## src/rtl/fec_adc_framer_pkg.sv

```systemverilog
// Shared widths, frame type and FSM encodings for the ADC framer.
// Frame width is derived so message_data_t always matches MSG_W.
package encoder_fec_pkg;
  localparam int SAMPLE_W        = 12;
  localparam int SAMPLES_PER_MSG = 4;
  localparam int MSG_W           = SAMPLE_W * SAMPLES_PER_MSG;
  localparam int TIMEOUT_CYC     = 256;
  localparam int FILL_CNT_W      = (SAMPLES_PER_MSG > 1) ? $clog2(SAMPLES_PER_MSG) : 1;
  localparam int TMO_W           = (TIMEOUT_CYC > 1) ? $clog2(TIMEOUT_CYC) : 1;

  typedef logic [SAMPLE_W-1:0] sample_t;
  typedef logic [MSG_W-1:0]    message_data_t;

  typedef enum logic [1:0] {FILL_EMPTY, FILL_FILLING, FILL_HOLD} fill_state_t;
  typedef enum logic       {OUT_IDLE, OUT_REQ} out_state_t;
endpackage

```

## src/rtl/fec_adc_framer_if.sv

```systemverilog
// Sample input and frame req/ack handshake of the ADC framer.
// slave = framer side, master = sample source / frame consumer side.
interface fec_adc_framer_if;
  import encoder_fec_pkg::*;

  logic          sample_valid;
  sample_t       sample_data;
  logic          req;
  logic          ack;
  message_data_t data_out;

  modport slave (input sample_valid, sample_data, ack, output req, data_out);
  modport master (output sample_valid, sample_data, ack, input req, data_out);
endinterface

```

## src/rtl/fec_sample_packer.sv

```systemverilog
// Fill buffer, slot counter and fill FSM; optional idle flush when
// FEC_FRAMER_FLUSH_TIMEOUT_EN is defined.
// state        | meaning
// FILL_EMPTY   | no samples in the fill buffer
// FILL_FILLING | partial frame being collected
// FILL_HOLD    | complete frame waiting for the output register
module fec_sample_packer
  import encoder_fec_pkg::*;
(
  input  logic          clk,
  input  logic          rst,
  input  logic          en,
  input  logic          sample_valid,
  input  sample_t       sample_data,
  input  logic          out_free,
  output logic          load,
  output message_data_t frame,
  output logic          drop
);
  localparam logic [FILL_CNT_W-1:0] LAST_SLOT = FILL_CNT_W'(SAMPLES_PER_MSG - 1);

  fill_state_t             state_q, state_d;
  message_data_t           fill_q, fill_d;
  logic [FILL_CNT_W-1:0]   cnt_q, cnt_d;
  logic                    accept, complete, timeout_hit;

  assign accept = en && sample_valid && (state_q != FILL_HOLD);
  assign drop   = en && sample_valid && (state_q == FILL_HOLD);

`ifdef FEC_FRAMER_FLUSH_TIMEOUT_EN
  logic [TMO_W-1:0] idle_q;
  logic             idle_run;

  assign idle_run    = en && !accept && (cnt_q != '0);
  assign timeout_hit = idle_run && (idle_q == '0);

  // Down-counter: the TIMEOUT_CYC-th consecutive idle edge hits terminal count.
  always_ff @(posedge clk or posedge rst) begin
    if (rst)                        idle_q <= TMO_W'(TIMEOUT_CYC - 1);
    else if (accept || timeout_hit) idle_q <= TMO_W'(TIMEOUT_CYC - 1);
    else if (idle_run)              idle_q <= idle_q - 1'b1;
  end
`else
  assign timeout_hit = 1'b0;
`endif

  always_ff @(posedge clk or posedge rst) begin
    if (rst) begin
      state_q <= FILL_EMPTY;
      fill_q  <= '0;
      cnt_q   <= '0;
    end else begin
      state_q <= state_d;
      fill_q  <= fill_d;
      cnt_q   <= cnt_d;
    end
  end

  always_comb begin
    state_d  = state_q;
    fill_d   = fill_q;
    cnt_d    = cnt_q;
    load     = 1'b0;
    frame    = fill_q;
    if (accept) fill_d[int'(cnt_q)*SAMPLE_W +: SAMPLE_W] = sample_data;
    complete = (accept && (cnt_q == LAST_SLOT)) || timeout_hit;
    case (state_q)
      FILL_EMPTY, FILL_FILLING: begin
        if (complete) begin
          frame = fill_d;
          cnt_d = '0;
          if (out_free) begin
            load    = 1'b1;
            fill_d  = '0;  // cleared so a flushed partial frame has zero padding
            state_d = FILL_EMPTY;
          end else begin
            state_d = FILL_HOLD;
          end
        end else if (accept) begin
          cnt_d   = cnt_q + 1'b1;
          state_d = FILL_FILLING;
        end
      end
      FILL_HOLD: begin
        if (out_free) begin
          load    = 1'b1;
          fill_d  = '0;
          state_d = FILL_EMPTY;
        end
      end
      default: state_d = FILL_EMPTY;
    endcase
  end
endmodule

```

## src/rtl/fec_adc_framer.sv

```systemverilog
// ADC framer top: output frame register, req/ack FSM and drop statistics.
// Optional idle flush enabled by defining FEC_FRAMER_FLUSH_TIMEOUT_EN.
// state    | meaning
// OUT_IDLE | no frame presented
// OUT_REQ  | data_out holds a frame awaiting ack
module fec_adc_framer
  import encoder_fec_pkg::*;
(
  input  logic                   clk,
  input  logic                   rst,
  input  logic                   en,
  fec_adc_framer_if.slave        bus,
  output logic                   overflow,
  output logic [7:0]             drop_cnt
);
  out_state_t    out_q, out_d;
  message_data_t data_q;
  message_data_t frame;
  logic          out_free, load, drop;

  assign bus.req      = (out_q == OUT_REQ);
  assign bus.data_out = data_q;
  assign out_free     = !bus.req || bus.ack;

  fec_sample_packer u_packer (
    .clk          (clk),
    .rst          (rst),
    .en           (en),
    .sample_valid (bus.sample_valid),
    .sample_data  (bus.sample_data),
    .out_free     (out_free),
    .load         (load),
    .frame        (frame),
    .drop         (drop)
  );

  always_ff @(posedge clk or posedge rst) begin
    if (rst) out_q <= OUT_IDLE;
    else     out_q <= out_d;
  end

  // A load on the ack edge keeps req high for back-to-back frames.
  always_comb begin
    out_d = out_q;
    case (out_q)
      OUT_IDLE: if (load) out_d = OUT_REQ;
      OUT_REQ:  if (bus.ack && !load) out_d = OUT_IDLE;
      default:  out_d = OUT_IDLE;
    endcase
  end

  always_ff @(posedge clk or posedge rst) begin
    if (rst) begin
      data_q   <= '0;
      overflow <= 1'b0;
      drop_cnt <= '0;
    end else begin
      if (load) data_q <= frame;
      if (drop) begin
        overflow <= 1'b1;
        if (drop_cnt != 8'hFF) drop_cnt <= drop_cnt + 8'd1;
      end
    end
  end
endmodule
```

## src/flat_wrapper.sv

```systemverilog
// flat-port wrapper written by rule: the top's interface ports become plain ports
module fec_adc_framer_flat import encoder_fec_pkg::*;
  (clk, rst, en, overflow, drop_cnt, bus_sample_valid, bus_sample_data, bus_ack, bus_req, bus_data_out);
  fec_adc_framer_if bus_i ();
  input  logic clk;
  input  logic rst;
  input  logic en;
  output logic overflow;
  output logic [7:0] drop_cnt;
  input wire logic [$bits(bus_i.sample_valid)-1:0] bus_sample_valid;
  input wire logic [$bits(bus_i.sample_data)-1:0] bus_sample_data;
  input wire logic [$bits(bus_i.ack)-1:0] bus_ack;
  output wire logic [$bits(bus_i.req)-1:0] bus_req;
  output wire logic [$bits(bus_i.data_out)-1:0] bus_data_out;
  assign bus_i.sample_valid = bus_sample_valid;
  assign bus_i.sample_data = bus_sample_data;
  assign bus_i.ack = bus_ack;
  assign bus_req = bus_i.req;
  assign bus_data_out = bus_i.data_out;
  fec_adc_framer u_core (.clk(clk), .rst(rst), .en(en), .bus(bus_i), .overflow(overflow), .drop_cnt(drop_cnt));
endmodule
```

## config.mk

```make
export PLATFORM = asap7
export DESIGN_NAME = fec_adc_framer_flat
export DESIGN_NICKNAME = d
export VERILOG_FILES = /design/src/rtl/fec_adc_framer_pkg.sv /design/src/rtl/fec_adc_framer_if.sv /design/src/rtl/fec_sample_packer.sv /design/src/rtl/fec_adc_framer.sv /design/src/flat_wrapper.sv
export SDC_FILE = /design/constraint.sdc
export NUM_CORES = 1
export LEC_CHECK = 0
export BUFFER_PORTS_ARGS = -buffer_cell BUFx2_ASAP7_75t_R
export CAP_MARGIN = 0
export CORE_MARGIN = 0.5
export CORE_UTILIZATION = 53
export CORNER = TC
export DETAILED_ROUTE_END_ITERATION = 8
export PLACE_DENSITY = 0.75
export SETUP_SLACK_MARGIN = 30.0
export SLEW_MARGIN = 20
export SYNTH_ARGS = -nofsm -noshare
export SYNTH_HDL_FRONTEND = slang
export SYNTH_SLANG_ARGS = --single-unit
```

## constraint.sdc

```tcl
# times in ps, capacitances in fF
create_clock -name clk -period 840 [get_ports clk]
set_input_delay 168 -clock clk [delete_from_list [all_inputs] [get_ports clk]]
set_output_delay 168 -clock clk [all_outputs]
set_load 2 [all_outputs]
```

==> run summary, run 1 <==
* clock period minus final worst setup slack: 464 ps
* Post-Synthesis Cells: 525
* proportion of power drawn by flip-flops and latches: 42.1%
* library cells used by synthesis: 27
* max-slew violation total from the final report: 0
* number of nets in the layout: 700
* violation count after the first detailed-route iteration: 229
* combined area of all synthesized cells: 76.6 um^2
* Critical Path RT: 901 ps
* via count of the routed design: 5294
* proportion of layout cells with a drive suffix above 1: 29.1%
* class of the tightest hold or removal check: reg -> reg
* switching power share of the total: 33.4%
* placeable core region: 142 um^2
* data arrival time of the critical path: 525 ps
* achievable frequency: 2150 MHz
* clock sink count: 110
* result of the run: completed
* hold-fix buffer count after cts: 0
* Final Util: 62.1%
* clock latency of the later-clocked register in the worst-skew pair: 67 ps
* die outline area: 170 um^2
* worst path buffer plus inverter count: 2
* nature of the critical path endpoint: register
* routability cong.: 0.537
* area growth from synthesis to layout: 15.0%
* Port-buffer cells: 74
* crit path launch: u_core.u_packer.cnt_q[0]$_DFFE_PP0P_
* WHS: 55.8 ps
* post-cts sizing count: 0
* slew of the pin with the lowest slew margin: 208 ps
* slowest cell on the critical path: DFFASRHQNx1
* drc violations: 0
* total I/O pin count: 75
* number of clock buffers inserted by TritonCTS: 9
* Post-DP HPWL: 951 um
* via/cell ratio: 6.82
* async set-reset flop share out of synthesis: 100%
* die extent in x: 13.0 um
* worst reg-to-reg path cell count: 5
* H-tree Lvls: 3
* Setup TNS: 0 ps
* pin count of the biggest net entering global routing: 73
* instance area after placement: 86.3 um^2
* Leak: 53.7 nW
* register bit total from synthesis: 110
* maximum net fanout on the critical path: 72
* hold violation count in the final report: 0
* cell depth of the worst setup path: 5
* total of fill cells in the finished design: 760
* Synth Area per Inst: 0.146 um^2
* clk_skew: 5.32 ps
* worst setup path category: reg -> reg
* die height: 13.0 um
* top_reg_cell synth: DFFASRHQNx1
* clock transition at the registers of the reported paths: 31 ps
* total detailed-routing wirelength: 1430 um
* Relative slew margins: 35.1%
* Post-Layout Inst Area: 88.1 um^2
* launch instance of the worst register-to-register path: u_core.u_packer.cnt_q[0]$_DFFE_PP0P_
* clock power share: 12.6%
* clock tree root buffer cell: BUFx4
* RSZ-0062 raised after global routing: no
* Reg2Reg Setup Slack: 376 ps
* total congestion overflow: 0
* Initial Utilization: 54.0%
* capturing element of the worst setup path: u_core.u_packer.fill_q[19]$_DFF_PP0_
* Switching Power: 0.226 mW
* sequential area share after synthesis: 54.4%
* count of buffers added by post-CTS timing repair for setup: 0
* global router's overall resource usage: 10.9%
* proportion of power drawn by combinational gates: 45.3%
* Yosys Warn Count: 1
* post-DR wirelength/cell: 1.85 um
* category of the worst setup path launch point: register
* number of global-route vias before repair: 4800
* total power divided by cell area: 7700 mW/mm^2
* Top Family by Delay on Critical Path: compound AO/OA/AOI/OAI gates
* Power Total: 0.678 mW
* maximum VDD drop: 1700 uV
* Bufs on Longest Clock Path: 2
* crit share post-route: 55.2%
* Antenna Violating Nets Remaining: 0
* global-route wire length before repair: 2310 um
* TritonCTS clock tree: done
* Pre-antenna DRT Iters: 4
* cell internal pwr: 0.452 mW
* antenna diode count: 0
* CP cell instances: INVx1 > AO32x2 > NAND2x2 > BUFx6f > OA211x2
* capture point of the worst reg-to-reg path: u_core.u_packer.fill_q[19]$_DFF_PP0_
* number of placement rows: 44
* max incr delay on CP: 113 ps
* Finish-stage setup viols: 0
* reported max-cap violation count: 0
==> flip-flops by register name (all words and copies together) (netlist names) <==
name,cells
u_core.bus.req,1
u_core.u_packer.state_q,2
u_core.u_packer.fill_q,48
u_core.overflow,1
u_core.bus.data_out,48
u_core.u_packer.cnt_q,2
u_core.drop_cnt,8
==> through the flow <==
step                      setup slack [ps]  instances
after floorplan                        378        634
after global placement                 373        760
after detailed placement               369        760
after CTS                              415        776
after global routing                   391        776
final                                  376        776
==> cells by family after synthesis <==
family	count (synthesis)	share of synthesized area (%)
AO/OA/AOI/OAI	192	25.4
XOR/XNOR	5	1.05
buffers and inverters	152	10.9
flip-flops	110	54.4
other	1	0.0571
AND/OR/NAND/NOR	65	8.13
==> worst min path at each step <==
stage,end,slack [ps],cells past startpoint,start
2_1_floorplan,u_core.overflow$_DFFE_PP0P_,54,1,u_core.overflow$_DFFE_PP0P_
3_3_place_gp,u_core.overflow$_DFFE_PP0P_,56,1,u_core.overflow$_DFFE_PP0P_
3_5_place_dp,u_core.overflow$_DFFE_PP0P_,57,1,u_core.overflow$_DFFE_PP0P_
4_1_cts,u_core.overflow$_DFFE_PP0P_,56,1,u_core.overflow$_DFFE_PP0P_
5_1_grt,u_core.bus.data_out[39]$_DFFE_PP0P_,58,1,u_core.bus.data_out[39]$_DFFE_PP0P_
6_report,u_core.overflow$_DFFE_PP0P_,56,1,u_core.overflow$_DFFE_PP0P_
==> metal layers <==
metal | vias up | share of wire (%) | track usage (%) | wire (um)
M7 | - | 0 | 0 | 0
M6 | 0 | 0 | 0 | 0
M5 | 0 | 2.8 | 3.10 | 40
M4 | 52 | 11 | 2.29 | 159
M3 | 379 | 50 | 22.0 | 716
M2 | 2931 | 36 | 26.3 | 516
M1 | 1932 | - | - | -
==> area by class of cell <==
cell class                 instances  area [um^2]  area share [%]
timing repair buffer              78         5.80            6.59
tap                               88         2.57            2.91
clock inverter                     2        0.146           0.166
sequential                       110         41.7            47.3
multi-input combinational        262         26.5            30.1
clock buffer                      14         1.65            1.87
inverter                         112         4.93            5.59
tie                              110         4.81            5.46
==> power by group through the flow <==
stage	Clock [mW]	Combinational, mW	Sequential (mW)
2_1_floorplan	0	0.260	0.285
5_1_grt	0.0894	0.323	0.290
6_report	0.0852	0.307	0.286
3_3_place_gp	0	0.303	0.291
3_5_place_dp	0	0.306	0.292
4_1_cts	0.0854	0.308	0.286
==> layout by cell type, fill, tap and decap left out <==
| cell type | instances |
|---|---|
| NAND2x2 | 1 |
| AND5x1 | 1 |
| AND2x2 | 3 |
| BUFx4 | 9 |
| TIEHIx1 | 110 |
| OR3x1 | 14 |
| INVx1 | 111 |
| AND4x1 | 13 |
| BUFx8 | 1 |
| AND3x4 | 1 |
| INVx3 | 3 |
| NOR2x1 | 4 |
| BUFx6f | 1 |
| AND3x1 | 3 |
| OA21x2 | 40 |
| OR2x2 | 3 |
| AO211x2 | 1 |
| BUFx2 | 76 |
| BUFx10 | 2 |
| OA211x2 | 50 |
| DFFASRHQNx1 | 110 |
| OR4x1 | 1 |
| NAND2x1 | 18 |
| XNOR2x2 | 5 |
| AO21x1 | 85 |
| OAI21x1 | 2 |
| AOI21x1 | 13 |
| BUFx3 | 3 |
| NAND3x1 | 1 |
| OR5x1 | 2 |
| AO32x2 | 1 |
==> synthesized netlist by cell type (2+ instances only) <==
master       instances  share of area, %
AND4x1              13               1.7
INVx1              112               6.4
DFFASRHQNx1        110                54
BUFx2               30               2.9
AOI21x1             13               2.0
OA211x2             50               7.6
XNOR2x2              5               1.0
OR5x1                2              0.30
BUFx3                3              0.34
AO21x1              85               9.7
OR3x1               14               1.6
NOR2x1               4              0.46
BUFx6f               7               1.3
AND2x2               3              0.34
NAND2x1             18               2.1
OA21x2              40               5.3
OAI21x1              2              0.30
AND3x1               3              0.34
OR2x2                3              0.34
No activity file was read; power rests on OpenSTA's default activity.
==> run 2, diff against run 1 <==
- clock period: 840 -> 430 ps (I/O delays scaled with it)
==> run summary, run 2 (synthesis gave the netlist of run 1 again) <==
* number of nets in the layout: 705, was 700
* violation count after the first detailed-route iteration: 243, was 229
* capture point of the worst reg-to-reg path: u_core.bus.data_out[20]$_DFFE_PP0P_, was u_core.u_packer.fill_q[19]$_DFF_PP0_
* result of the run: completed, unchanged
* worst setup path category: reg -> reg, unchanged
* nature of the critical path endpoint: register, unchanged
* via count of the routed design: 5327, was 5294
* proportion of power drawn by combinational gates: 46.1%, was 45.3%
* cell internal pwr: 0.885 mW, was 0.452 mW
* RSZ-0062 raised after global routing: no, unchanged
* worst reg-to-reg path cell count: 5, unchanged
* total I/O pin count: 75, unchanged
* count of buffers added by post-CTS timing repair for setup: 0, unchanged
* Bufs on Longest Clock Path: 2, unchanged
* Antenna Violating Nets Remaining: 0, unchanged
* Post-DP HPWL: 967 um, was 951 um
* die extent in x: 13.0 um, unchanged
* clock sink count: 110, unchanged
* proportion of power drawn by flip-flops and latches: 41.5%, was 42.1%
* clock transition at the registers of the reported paths: 30 ps, was 31 ps
* clock power share: 12.4%, was 12.6%
* Setup TNS: 0 ps, unchanged
* slew of the pin with the lowest slew margin: 155 ps, was 208 ps
* data arrival time of the critical path: 384 ps, was 525 ps
* achievable frequency: 2990 MHz, was 2150 MHz
* antenna diode count: 0, unchanged
* die height: 13.0 um, unchanged
* proportion of layout cells with a drive suffix above 1: 29.6%, was 29.1%
* clk_skew: 4.82 ps, was 5.32 ps
* Initial Utilization: 54.0%, unchanged
* most frequent standard cell in the layout excluding fill and tap cells: INVx1, unchanged
* number of placement rows: 44, unchanged
* reported max-cap violation count: 0, unchanged
* number of clock buffers inserted by TritonCTS: 9, unchanged
* Critical Path RT: 480 ps, was 901 ps
* maximum VDD drop: 3350 uV, was 1700 uV
* category of the worst setup path launch point: register, unchanged
* post-cts sizing count: 0, unchanged
* total detailed-routing wirelength: 1450 um, was 1430 um
* die outline area: 170 um^2, unchanged
* TritonCTS clock tree: done, unchanged
* H-tree Lvls: 3, unchanged
* global-route wire length before repair: 2340 um, was 2310 um
* Reg2Reg Setup Slack: 95 ps, was 376 ps
* post-DR wirelength/cell: 1.86 um, was 1.85 um
* via/cell ratio: 6.82, about the same
* Post-Layout Inst Area: 88.6 um^2, was 88.1 um^2
* Switching Power: 0.448 mW, was 0.226 mW
* area growth from synthesis to layout: 15.7%, was 15.0%
* Finish-stage setup viols: 0, unchanged
* total congestion overflow: 0, unchanged
* total power divided by cell area: 15000 mW/mm^2, was 7700 mW/mm^2
* hold-fix buffer count after cts: 0, unchanged
* clock latency of the later-clocked register in the worst-skew pair: 67 ps, about the same
* Pre-antenna DRT Iters: 4, unchanged
* switching power share of the total: 33.6%, was 33.4%
* crit path launch: u_core.u_packer.state_q[1]$_DFFE_PP0P_, was u_core.u_packer.cnt_q[0]$_DFFE_PP0P_
* Relative slew margins: 51.6%, was 35.1%
* most used cells in the layout excluding fill and tap cells: 111 x INVx1, 110 x DFFASRHQNx1, 110 x TIEHIx1, 85 x AO21x1, 74 x BUFx2, was 111 x INVx1, 110 x DFFASRHQNx1, 110 x TIEHIx1, 85 x AO21x1, 76 x BUFx2
* Leak: 54.5 nW, was 53.7 nW
* global router's overall resource usage: 11.1%, was 10.9%
* clock tree root buffer cell: BUFx4, unchanged
* crit share post-route: 77.8%, was 55.2%
* launch instance of the worst register-to-register path: u_core.u_packer.state_q[1]$_DFFE_PP0P_, was u_core.u_packer.cnt_q[0]$_DFFE_PP0P_
* placeable core region: 142 um^2, unchanged
* routability cong.: 0.536, was 0.537
* capturing element of the worst setup path: u_core.bus.data_out[20]$_DFFE_PP0P_, was u_core.u_packer.fill_q[19]$_DFF_PP0_
* max-slew violation total from the final report: 0, unchanged
* number of global-route vias before repair: 4740, was 4800
* maximum net fanout on the critical path: 50, was 72
* clock period minus final worst setup slack: 335 ps, was 464 ps
* drc violations: 0, unchanged
* instance area after placement: 86.8 um^2, was 86.3 um^2
* class of the tightest hold or removal check: in -> async, was reg -> reg
* hold violation count in the final report: 0, unchanged
* Port-buffer cells: 74, unchanged
* pin count of the biggest net entering global routing: 68, was 73
run 2: cell types whose count changed in the layout (fill, tap and decap cells not counted), sizes merged:
cell	delta
BUF	+3
INV	+2
run 2: layout make-up:
cell class	instances	area, um^2
Multi-Input combinational cell	262	26.5
Fill cell	774	53.2
Clock buffer	12	1.47
Tie cell	110	4.81
Tap cell	88	2.57
Clock inverter	4	0.335
Sequential cell	110	41.7
Timing Repair Buffer	83	6.30
Inverter	112	4.93
run 2: metal layers:
metal  up-vias  GRT usage [%]  wire length, um
M6           0              0                0
M3         384           21.7              736
M5           0           3.60               44
M2        2943           27.3              496
M7           -              0                0
M4          58           2.22              177
M1        1942              -                -
run 2: worst max-delay path, cell delays in order, from the launching register on:
cell         delay (ps)
DFFASRHQNx1          91
AND3x4               52
AO32x2               38
BUFx3                65
AO21x1               35
OA21x2               22
run 2: power by group through the flow:
stage / Sequential, mW / Combinational [mW] / Clock, mW
CTS: 0.553 / 0.616 / 0.166
finish: 0.553 / 0.614 / 0.166
global route: 0.560 / 0.646 / 0.176
floorplan: 0.557 / 0.507 / 0
global placement: 0.563 / 0.606 / 0
detailed placement: 0.564 / 0.613 / 0
run 2: metrics by stage:
| stage | hold slack (ps) | utilization (%) | power, mW | std cells | setup slack (ps) |
|---|---|---|---|---|---|
| 2_1_floorplan | 53.9 | - | 1.06 | 634 | 50.4 |
| 6_report | 46.3 | 62.5 | 1.33 | 781 | 95.5 |
| 5_1_grt | 46.2 | 62.5 | 1.38 | 781 | 84.5 |
| 4_1_cts | 47.3 | 62.5 | 1.34 | 781 | 103 |
| 3_5_place_dp | 56.5 | 61.2 | 1.18 | 765 | 92.6 |
| 3_3_place_gp | 56.0 | 61.2 | 1.17 | 765 | 96.1 |
run 2: worst min path at each step:
stage / slack (ps) / end
floorplan: 54 / u_core.overflow$_DFFE_PP0P_
global placement: 56 / u_core.overflow$_DFFE_PP0P_
detailed placement: 57 / u_core.overflow$_DFFE_PP0P_
CTS: 47 / u_core.bus.data_out[3]$_DFFE_PP0P_
global route: 46 / u_core.bus.data_out[4]$_DFFE_PP0P_
finish: 46 / u_core.bus.data_out[3]$_DFFE_PP0P_
